File: src/rtl/trig_pkg.sv
// trig_pkg: shared encodings for the coincidence trigger generator.
//   MODE_*  : trigger condition select (OR-all, front AND rear, front only, rear only)
//   state_e : dead-time FSM states
package trig_pkg;

    localparam logic [1:0] MODE_OR    = 2'd0;
    localparam logic [1:0] MODE_AND   = 2'd1;
    localparam logic [1:0] MODE_FRONT = 2'd2;
    localparam logic [1:0] MODE_REAR  = 2'd3;

    typedef enum logic [1:0] {
        IDLE = 2'd0,
        FIRE = 2'd1,
        DEAD = 2'd2
    } state_e;

endpackage

File: src/rtl/chan_stretch.sv
// chan_stretch: one discriminator channel. Registers the input twice for edge
// detection and stretches each rising edge into a window of stretch_len cycles
// using a reloadable down-counter.
//   clk, rst_n   : clock, async active-low reset
//   inp          : raw discriminator input, already synchronous to clk
//   enable       : channel mask bit (1 = enabled)
//   stretch_len  : window length in cycles, 0 disables the channel
//   ch_act       : stretched window active
module chan_stretch #(
    parameter int unsigned STR_W = 6
) (
    input  logic             clk,
    input  logic             rst_n,
    input  logic             inp,
    input  logic             enable,
    input  logic [STR_W-1:0] stretch_len,
    output logic             ch_act
);

    logic             inp_q;
    logic             inp_qq;
    logic             rise;
    logic [STR_W-1:0] cnt_q;

    assign rise   = inp_q & ~inp_qq & enable;
    assign ch_act = (cnt_q != '0);

    always_ff @(posedge clk or negedge rst_n) begin
        if (!rst_n) begin
            inp_q  <= 1'b0;
            inp_qq <= 1'b0;
            cnt_q  <= '0;
        end else begin
            inp_q  <= inp;
            inp_qq <= inp_q;
            // Masked or disabled channels drop their window on the next cycle.
            if (!enable || (stretch_len == '0)) begin
                cnt_q <= '0;
            end else if (rise) begin
                cnt_q <= stretch_len;  // retrigger extends the window
            end else if (cnt_q != '0) begin
                cnt_q <= cnt_q - 1'b1;
            end
        end
    end

endmodule

File: src/rtl/coinc_trig_gen2.sv
// coinc_trig_gen2: front/rear scatter trigger. Per-channel mask + stretcher,
// group OR and mode select, prescaled candidate acceptance and a dead-time FSM
// that drives the trigger pulse and MQDC gate.
//   clk, rst_n                  : clock, async active-low reset
//   inp, chan_mask              : discriminator inputs and per-channel enables
//   mode                        : condition select (see trig_pkg MODE_*)
//   stretch_len                 : stretcher window length
//   trig_len, gate_len, dead_len: output widths and dead time, latched on accept
//   prescale                    : accept 1 of every prescale candidates
//   ext_veto                    : discards candidates while high
//   trig_out, gate_out, busy    : trigger pulse, gate, FSM not idle
//   cand_count, acc_count       : saturating candidate / accepted totals
module coinc_trig_gen2
    import trig_pkg::*;
#(
    parameter int unsigned N_FRONT = 18,
    parameter int unsigned N_REAR  = 28,
    parameter int unsigned STR_W   = 6,
    parameter int unsigned LEN_W   = 8,
    parameter int unsigned PRE_W   = 16,
    parameter int unsigned CNT_W   = 32
) (
    input  logic                      clk,
    input  logic                      rst_n,
    input  logic [N_FRONT+N_REAR-1:0] inp,
    input  logic [N_FRONT+N_REAR-1:0] chan_mask,
    input  logic [1:0]                mode,
    input  logic [STR_W-1:0]          stretch_len,
    input  logic [LEN_W-1:0]          trig_len,
    input  logic [LEN_W-1:0]          gate_len,
    input  logic [LEN_W-1:0]          dead_len,
    input  logic [PRE_W-1:0]          prescale,
    input  logic                      ext_veto,
    output logic                      trig_out,
    output logic                      gate_out,
    output logic                      busy,
    output logic [CNT_W-1:0]          cand_count,
    output logic [CNT_W-1:0]          acc_count
);

    localparam int unsigned NCH = N_FRONT + N_REAR;

    logic [NCH-1:0]   ch_act;
    logic             front_or;
    logic             rear_or;
    logic             cond;
    logic             cond_d;
    logic             cand;
    logic             accept;
    logic [PRE_W-1:0] pre_last;
    logic [PRE_W-1:0] pre_cnt;
    logic [LEN_W-1:0] trig_ld;
    logic [LEN_W-1:0] gate_ld;
    logic [LEN_W-1:0] trig_cnt;
    logic [LEN_W-1:0] gate_cnt;
    logic [LEN_W-1:0] dead_cnt;
    state_e           state;

    for (genvar i = 0; i < NCH; i++) begin : g_chan
        chan_stretch #(
            .STR_W(STR_W)
        ) u_chan (
            .clk        (clk),
            .rst_n      (rst_n),
            .inp        (inp[i]),
            .enable     (chan_mask[i]),
            .stretch_len(stretch_len),
            .ch_act     (ch_act[i])
        );
    end

    assign front_or = |ch_act[N_FRONT-1:0];
    assign rear_or  = |ch_act[NCH-1:N_FRONT];

    always_comb begin
        cond = 1'b0;
        case (mode)
            MODE_OR:    cond = front_or | rear_or;
            MODE_AND:   cond = front_or & rear_or;
            MODE_FRONT: cond = front_or;
            MODE_REAR:  cond = rear_or;
            default:    cond = 1'b0;
        endcase
    end

    assign cand     = cond & ~cond_d & (state == IDLE) & ~ext_veto;
    // prescale 0 and 1 both mean "accept every candidate".
    assign pre_last = (prescale == '0) ? '0 : prescale - 1'b1;
    // >= rather than == so a prescale lowered mid-run cannot strand the counter.
    assign accept   = cand & (pre_cnt >= pre_last);
    assign trig_ld  = (trig_len == '0) ? LEN_W'(1) : trig_len;
    assign gate_ld  = (gate_len == '0) ? LEN_W'(1) : gate_len;
    assign busy     = (state != IDLE);

    always_ff @(posedge clk or negedge rst_n) begin
        if (!rst_n) begin
            state      <= IDLE;
            cond_d     <= 1'b0;
            pre_cnt    <= '0;
            trig_cnt   <= '0;
            gate_cnt   <= '0;
            dead_cnt   <= '0;
            trig_out   <= 1'b0;
            gate_out   <= 1'b0;
            cand_count <= '0;
            acc_count  <= '0;
        end else begin
            cond_d <= cond;
            if (cand) begin
                if (cand_count != '1) cand_count <= cand_count + 1'b1;
                pre_cnt <= accept ? '0 : pre_cnt + 1'b1;
            end
            case (state)
                IDLE: begin
                    if (accept) begin
                        state    <= FIRE;
                        trig_cnt <= trig_ld;
                        gate_cnt <= gate_ld;
                        dead_cnt <= dead_len;
                        trig_out <= 1'b1;
                        gate_out <= 1'b1;
                        if (acc_count != '1) acc_count <= acc_count + 1'b1;
                    end
                end
                FIRE: begin
                    // Counters hold the remaining high cycles including the current one.
                    if (trig_cnt != '0) trig_cnt <= trig_cnt - 1'b1;
                    if (gate_cnt != '0) gate_cnt <= gate_cnt - 1'b1;
                    trig_out <= (trig_cnt > LEN_W'(1));
                    gate_out <= (gate_cnt > LEN_W'(1));
                    if ((trig_cnt <= LEN_W'(1)) && (gate_cnt <= LEN_W'(1))) begin
                        state <= (dead_cnt == '0) ? IDLE : DEAD;
                    end
                end
                DEAD: begin
                    if (dead_cnt != '0) dead_cnt <= dead_cnt - 1'b1;
                    if (dead_cnt <= LEN_W'(1)) state <= IDLE;
                end
                default: state <= IDLE;
            endcase
        end
    end

endmodule

File: config.mk
export PLATFORM = ihp-sg13g2
export DESIGN_NAME = coinc_trig_gen2
export DESIGN_NICKNAME = d
export VERILOG_FILES = /design/src/rtl/trig_pkg.sv /design/src/rtl/chan_stretch.sv /design/src/rtl/coinc_trig_gen2.sv
export SDC_FILE = /design/constraint.sdc
export NUM_CORES = 1
export LEC_CHECK = 0
export ABC_AREA = 1
export ABC_CLOCK_PERIOD_IN_PS = 3450
export BUFFER_PORTS_ARGS = -buffer_cell sg13g2_buf_2
export CORE_UTILIZATION = 28
export CTS_CLUSTER_SIZE = 5
export DETAILED_ROUTE_END_ITERATION = 12
export REMOVE_ABC_BUFFERS = 1
export SYNTH_ARGS = -nofsm -noshare
export SYNTH_HDL_FRONTEND = slang
export SYNTH_HIERARCHICAL = 1
export SYNTH_SLANG_ARGS = --single-unit
File: constraint.sdc
create_clock -name clk -period 3.45 [get_ports clk]
set_input_delay 0.1725 -clock clk [delete_from_list [all_inputs] [get_ports clk]]
set_output_delay 0.1725 -clock clk [all_outputs]
set_load 0.01 [all_outputs]
==> parameters.txt, run 1 <==
Parameter                              Value

Status
  Status ... complete, but fails checks
  Failing checks ... fanout limit

Timing
  Final setup viols ... 0
  Hold Worst Slack ... 76.4 ps
  Highest attainable clock frequency ... 0.353 GHz
  Setup skew after layout ... 9.88 ps
  Final setup TNS ... 0 ps
  Unrepaired setup endpoints after global routing ... false
  Slew Limit Fails ... 0
  Max-fanout violation count ... 1
  Final period util ... 82.0%
  Final-report hold violation count ... 0
  Post-route setup slack ... 619 ps
  Period minus WS final ... 2830 ps
  Relative slew margins ... 80.8%
  Slew of the pin with the lowest slew margin ... 482 ps

Placed design
  Count of buffers from port buffering ... 209
  Gp weighted congestion ... 0.487
  Cell area after placement ... 53400 µm²
  Placed cell count ... 4192
  Worst slack at placement ... 398 ps
  Final HPWL from detailed placement ... 76800 µm

Routing
  Routed via count divided by cell count ... 5.69
  Detail Route Antenna Nets ... 0
  Detailed router's first-iteration violation count ... 1207
  Number of iterations in the first detailed-routing pass ... 5
  Post-DR wirelength/cell ... 23.1 µm
  DRC ... 0
  Via count ... 24800
  Total length of routed wires ... 100000 µm

Worst setup path
  Cell mode on critical path ... inv_1
  Cell family contributing the most delay on the critical path ... simple AND/OR/NAND/NOR gates
  Arrival @ worst endpoint ... 3050 ps
  List of cells traversed by the critical path ... nor2_2 -> nand4_1 -> nor2_2 -> inv_1 -> nor4_1 -> and2_1 -> nand3_1 -> nor2_1 -> o21ai_1 -> nand3_1 -> inv_1 -> o21ai_1 -> inv_1 -> nand2_2 -> buf_2 -> nand2_2 -> buf_1 -> mux2_1
  Biggest fanout along the worst timing path ... 7
  Startpoint Class ... flop
  CP Capture Type ... flop
  Buf/Inv on CP ... 5
  Setup Crit Path Kind ... reg2reg
  Max stage delay on crit path ... 420 ps
  Req. time, crit path ... 3670 ps
  Slowest cell on crit path ... nor4_1

GRT
  Maximum number of pins on one net before global-route repair ... 17
  Initial antenna violation count ... 1
  GR Util All Layers ... 6.11%
  Total congestion overflow ... 0
  Number of global-route vias before repair ... 24700
  Global-route wire length before repair ... 158000 µm

Finish
  Post-layout net count ... 4500
  Final std cells w/o fill ... 4356
  Most common library cell in the layout ignoring fill and taps ... nand2_1
  Synthesis-to-finish area growth ... 17.8%
  Fraction of layout instances using a drive strength above 1 ... 14.8%
  Commonest cells after routing, fill and taps aside ... nand2_1 (739), inv_1 (564), nor2_1 (514)
  Post-route cell area ... 59400 µm²
  Antenna diode instance count ... 0

Synthesis
  Netlist area before placement ... 50400 µm²
  Mapped Cells ... 3813
  Yosys synthesis warning count ... 49
  Synthesized area divided by synthesized cell count ... 13.2 µm²
  Post-synth cell types ... 33
  Ys flop type ... dfrbpq_1
  Sequential area share after synthesis ... 46.4%
  Flop and latch count out of synthesis ... 477

Pwr
  Pwr/cell area ... 296 nW/µm²
  Leakage ... 7710 nW
  Worst vdd ir ... 7090 µV

Clocking
  Buffer type at the clock tree root ... buf_16
  Post-CTS resize count ... 0
  Number of buffers between clock root and the deepest sink ... 3
  Number of H-tree branching levels ... 4
  Clock latency on the worst-skew pair ... 340 ps
  CTS tree ... done
  # Post-CTS Setup Buffers ... 0
  TritonCTS Sinks ... 477
  # hold bufs at CTS ... 50
  CTS clock-pin slew for the worst setup and hold paths ... 20 ps
  CTS buffer count ... 113

Floorplanning
  Count of standard-cell rows ... 111
  Std-Cell Core Area ... 178000 µm²
  Area of the die ... 211000 µm²
  Io pins ... 210
  Starting utilization of the core area ... 28.3%
  Vertical die dimension ... 459 µm
  Tap cells ... 0
  Width of the die ... 459 µm

Hold path
  Path type of the worst min-delay path ... in2reg

Run
  Number of max-cap violations ... 0
-- state kept, by name (all words and copies together), names as in the netlist --
register,flops
dead_cnt,8
trig_out,1
acc_count,32
g_chan.u_chan/inp_q,46
gate_out,1
pre_cnt,16
cond_d,1
gate_cnt,8
g_chan.u_chan/inp_qq,46
trig_cnt,8
g_chan.u_chan/cnt_q,276
cand_count,32
state,2
-- metal layers --
layer   up-vias  wire length (µm)  track usage, %
Metal2    10900             55400            15.0
Metal4        2              1660         0.00981
Metal3      333             43400            9.84
Metal1    13500                 -               -
Metal5        -                11               0
-- per-stage QoR --
step,power [mW],util [%]
final,17.6,33.4
after global routing,18.3,33.4
after CTS,17.7,33.4
after detailed placement,10.8,30.0
after global placement,10.8,30.0
after floorplan,10.2,-
-- worst paths after layout --
kind | start | endpoint | slack (ps) | cells past startpoint
setup / recovery | g_chan[17].u_chan/cnt_q[0]$_DFFE_PN0P_ | gate_cnt[0]$_DFFE_PN0P_ | 620 | 18
hold / removal | mode[0] | cond_d$_DFF_PN0_ | 80 | 3
setup reg to reg | g_chan[17].u_chan/cnt_q[0]$_DFFE_PN0P_ | gate_cnt[0]$_DFFE_PN0P_ | 620 | 18
hold reg to reg | g_chan[0].u_chan/inp_q$_DFF_PN0_ | g_chan[0].u_chan/inp_qq$_DFF_PN0_ | 200 | 0
max in group asynchronous | rst_n | g_chan[33].u_chan/inp_q$_DFF_PN0_ | 2240 | 6
min in group asynchronous | rst_n | g_chan[4].u_chan/inp_qq$_DFF_PN0_ | 360 | 2
-- synth_stat cells (42+ instances only) --
cell type / number / share of area [%]
nor2b_1: 104 / 1.9
nand2_2: 110 / 2.4
nor3_1: 67 / 1.2
nor2_1: 514 / 7.4
inv_1: 564 / 6.1
nand2_1: 739 / 11
nand4_1: 65 / 1.4
nand3_1: 368 / 6.6
nor2_2: 147 / 3.2
dfrbpq_1: 477 / 46
o21ai_1: 228 / 4.1
inv_2: 47 / 0.68
xnor2_1: 42 / 1.2
a21oi_1: 145 / 2.6
nand2b_1: 104 / 1.9
-- layout make-up --
| cell class | count | area, µm² |
|---|---|---|
| repair buffers | 449 | 4100 |
| flip-flops and latches | 477 | 23400 |
| multi-input cells | 2704 | 23300 |
| inverters | 612 | 3420 |
| clock buffers | 114 | 5150 |
| fillers | 11700 | 118000 |
-- power breakdown --
group / total, mW / internal, mW / switching, mW
logic: 2.24 / 0.873 / 1.37
clock network: 6.78 / 4.76 / 2.01
registers: 8.57 / 8.30 / 0.274
-- logic make-up (layout without fill, tap and decap cells) --
logic type      after synthesis  after routing  synth area share (%)
buf+inv                     632           1175                  7.34
xor+xnor                     53             53                  1.53
flops                       477            477                  46.4
compound gates              386            386                  7.00
mux                           2              2                0.0720
simple gates               2263           2263                  37.7
-- worst register-to-register path, stage delays in order, from the launching register on --
cell      delay [ps]
dfrbpq_1         210
nor2_2           110
nand4_1          180
nor2_2           130
inv_1             50
nor4_1           420
and2_1           200
nand3_1          190
nor2_1           110
o21ai_1           90
nand3_1          140
inv_1             80
o21ai_1           50
inv_1             70
nand2_2          110
buf_2            160
nand2_2          120
buf_1            160
mux2_1           150
Power figures use the tool's default switching activity.
==> inputs of run 2 (changes only) <==
--- a/config.mk
+++ b/config.mk
@@ -6,7 +6,7 @@
 export NUM_CORES = 1
 export LEC_CHECK = 0
 export ABC_AREA = 1
-export ABC_CLOCK_PERIOD_IN_PS = 3450
+export ABC_CLOCK_PERIOD_IN_PS = 2300
 export BUFFER_PORTS_ARGS = -buffer_cell sg13g2_buf_2
 export CORE_UTILIZATION = 28
 export CTS_CLUSTER_SIZE = 5
==> constraint.sdc (replaced) <==
create_clock -name clk -period 2.3 [get_ports clk]
set_input_delay 0.115 -clock clk [delete_from_list [all_inputs] [get_ports clk]]
set_output_delay 0.115 -clock clk [all_outputs]
set_load 0.01 [all_outputs]
==> run 2 against run 1 <==
The run ends with fanout limit, setup timing unresolved. Critical path type unchanged. Fmax rose by 11%. Final cell count rose by 6.5%. Final area rose by 5.9%. Via count rose by 4.3%. Clock power rose by 50%.
==> parameters.txt, run 2 (synthesis gave the netlist of run 1 again) <==
Parameter                              Value

Finish
  Post-layout net count ... 4781 (was 4500)
  Fraction of layout instances using a drive strength above 1 ... 17.2% (was 14.8%)
  Sequential cell area in the final layout ... 23400 µm² (about the same)
  Post-route cell area ... 62900 µm² (was 59400 µm²)
  Synthesis-to-finish area growth ... 24.7% (was 17.8%)
  Commonest cells after routing, fill and taps aside ... nand2_1 (718), inv_1 (560), nor2_1 (477) (was nand2_1 (739), inv_1 (564), nor2_1 (514))
  Most common library cell in the layout ignoring fill and taps ... nand2_1 (unchanged)
  Top Registers ... g_chan.u_chan/cnt_q (276), g_chan.u_chan/inp_q (46), g_chan.u_chan/inp_qq (46) (unchanged)
  Largest reg by FF count ... g_chan.u_chan/cnt_q (unchanged)
  Antenna diode instance count ... 0 (unchanged)
  Max FFs per register ... 276 (unchanged)
  Filler cell count ... 11600 (was 11700)
  Footprint of the multi-input gates ... 23700 µm² (was 23300 µm²)

Worst setup path
  Startpoint Class ... flop (unchanged)
  Setup Crit Path Kind ... reg2reg (unchanged)
  List of cells traversed by the critical path ... nor2_2 -> nand4_1 -> nor2_2 -> buf_2 -> inv_4 -> nor4_2 -> nand4_1 -> nor2_2 -> buf_8 -> o21ai_1 -> nand3_1 -> inv_2 -> o21ai_1 -> inv_1 -> nand2_2 -> buf_8 -> nor2_2 -> buf_8 -> buf_1 -> xor2_1 (was nor2_2 -> nand4_1 -> nor2_2 -> inv_1 -> nor4_1 -> and2_1 -> nand3_1 -> nor2_1 -> o21ai_1 -> nand3_1 -> inv_1 -> o21ai_1 -> inv_1 -> nand2_2 -> buf_2 -> nand2_2 -> buf_1 -> mux2_1)
  CP Capture Type ... flop (unchanged)
  Cell family contributing the most delay on the critical path ... simple AND/OR/NAND/NOR gates (unchanged)
  Cell mode on critical path ... nor2_2 (was inv_1)
  FF-to-FF setup slack ... -260 ps (was 620 ps)
  Slowest cell on crit path ... nand4_1 (was nor4_1)
  Arrival @ worst endpoint ... 2770 ps (was 3050 ps)
  Max stage delay on crit path ... 390 ps (was 420 ps)
  Req. time, crit path ... 2520 ps (was 3670 ps)
  Buf/Inv on CP ... 8 (was 5)
  Biggest fanout along the worst timing path ... 8 (was 7)

GRT
  Metal4 routing resource usage after global routing ... 0.0726% (was 0.00981%)
  Metal2 Track Usage GR ... 15.8% (was 15.0%)
  Number of global-route vias before repair ... 25800 (was 24700)
  Global-route wire length before repair ... 164000 µm (was 158000 µm)
  GR Util All Layers ... 6.33% (was 6.11%)
  Initial antenna violation count ... 0 (was 1)
  Metal3 Resource Use GR ... 9.91% (was 9.84%)
  Global route hottest layer ... Metal2 (unchanged)
  Total congestion overflow ... 0 (unchanged)
  Maximum number of pins on one net before global-route repair ... 17 (unchanged)

Timing
  Post-route setup slack ... -257 ps (was 619 ps)
  Hold Worst Slack ... 70.0 ps (was 76.4 ps)
  Highest attainable clock frequency ... 0.391 GHz (was 0.353 GHz)
  Relative slew margins ... 84.3% (was 80.8%)
  Slew Limit Fails ... 0 (unchanged)
  Unrepaired setup endpoints after global routing ... true (was false)
  Final period util ... 111% (was 82.0%)
  Final-report hold violation count ... 0 (unchanged)
  Setup skew after layout ... 25.6 ps (was 9.88 ps)
  Max-fanout violation count ... 1 (unchanged)
  Final setup viols ... 103 (was 0)
  Period minus WS final ... 2560 ps (was 2830 ps)
  Slew of the pin with the lowest slew margin ... 393 ps (was 482 ps)

Status
  Status ... complete, but fails checks (unchanged)
  Failing checks ... fanout limit, setup timing (was fanout limit)

Pwr
  Leakage ... 7550 nW (was 7710 nW)
  Pwr/cell area ... 427 nW/µm² (was 296 nW/µm²)
  Worst vdd ir ... 8550 µV (was 7090 µV)

Routing
  Total length of routed wires ... 105000 µm (was 100000 µm)
  Post-DR wirelength/cell ... 22.6 µm (was 23.1 µm)
  Detailed router's first-iteration violation count ... 1126 (was 1207)
  Routed via count divided by cell count ... 5.58 (was 5.69)
  Detail Route Antenna Nets ... 0 (unchanged)
  Number of iterations in the first detailed-routing pass ... 5 (unchanged)
  DRC ... 0 (unchanged)
  Via count ... 25900 (was 24800)

Clocking
  CTS clock-pin slew for the worst setup and hold paths ... 20 ps (about the same)
  TritonCTS Sinks ... 477 (unchanged)
  Buffer type at the clock tree root ... buf_16 (unchanged)
  CTS buffer count ... 113 (unchanged)
  Number of H-tree branching levels ... 4 (unchanged)
  CTS tree ... done (unchanged)
  Number of buffers between clock root and the deepest sink ... 3 (unchanged)
  Clock latency on the worst-skew pair ... 360 ps (was 340 ps)

Placed design
  Final HPWL from detailed placement ... 78800 µm (was 76800 µm)
  Cell area after placement ... 54700 µm² (was 53400 µm²)
  Count of buffers from port buffering ... 209 (unchanged)
  Gp weighted congestion ... 0.492 (was 0.487)

Floorplanning
  Starting utilization of the core area ... 28.3% (unchanged)
  Io pins ... 210 (unchanged)
  Tap cells ... 0 (unchanged)
  Vertical die dimension ... 459 µm (unchanged)
  Area of the die ... 211000 µm² (unchanged)
  Width of the die ... 459 µm (unchanged)
  Count of standard-cell rows ... 111 (unchanged)
  Std-Cell Core Area ... 178000 µm² (unchanged)

Hold path
  Path type of the worst min-delay path ... in2reg (unchanged)

Run
  Number of max-cap violations ... 0 (unchanged)
-- run 2: path summary, 6_finish.rpt --
path / endpoint / startpoint / cells past startpoint
worst min register to register: g_chan[1].u_chan/inp_qq$_DFF_PN0_ / g_chan[1].u_chan/inp_q$_DFF_PN0_ / 0
worst max-delay path: acc_count[0]$_DFFE_PN0P_ / g_chan[39].u_chan/cnt_q[1]$_DFFE_PN0P_ / 20
worst min-delay path: g_chan[38].u_chan/cnt_q[1]$_DFFE_PN0P_ / chan_mask[38] / 4
max in group asynchronous: g_chan[25].u_chan/inp_q$_DFF_PN0_ / rst_n / 5
min in group asynchronous: cand_count[8]$_DFFE_PN0P_ / rst_n / 1
worst max register to register: acc_count[0]$_DFFE_PN0P_ / g_chan[39].u_chan/cnt_q[1]$_DFFE_PN0P_ / 20
-- run 2: per-layer routing --
layer   routed length (µm)  share of wire (%)
Metal5                  21              0.020
Metal4                2070                2.0
Metal3               43800                 42
Metal2               58700                 56
-- run 2: per-stage QoR --
step                worst slack (ps)  TNS, ps  util [%]  total power [mW]  std cells
global placement                -597   -52210      30.7              16.3       4342
finish                          -257   -17740      35.3              26.8       4637
detailed placement              -651   -55610      30.7              16.4       4342
floorplan                       82.1        0         -              15.2       3793
CTS                             -206   -14520      35.1              26.9       4641
global route                    -494   -43070      35.3              27.9       4637
-- run 2: tightest hold or removal path, delay by kind of cell --
| kind | cells | cell delay (ps) |
|---|---|---|
| AND/OR/NAND/NOR | 2 | 130 |
| AO/OA/AOI/OAI | 1 | 40 |
| buffers and inverters | 1 | 80 |
-- run 2: report_power, final --
part / internal, mW / switching [mW]
sequential: 12.5 / 0.393
clock: 7.14 / 3.04
combinational: 1.58 / 2.22
total: 21.2 / 5.65
-- run 2: repair_timing --
item,CTS,global route
setup buffers,94,23
pin swaps,44,37
gates cloned,0,0
gates resized for setup,86,59
hold buffers,94,9
setup endpoints to repair,109,117
endpoints found under the hold margin,117,18
-- run 2: cell type report --
class / count / share of cell area [%]
clock buffer: 114 / 8.19
multi-input combinational: 2704 / 37.7
timing repair buffer: 730 / 11.5
inverter: 612 / 5.46
sequential: 477 / 37.2
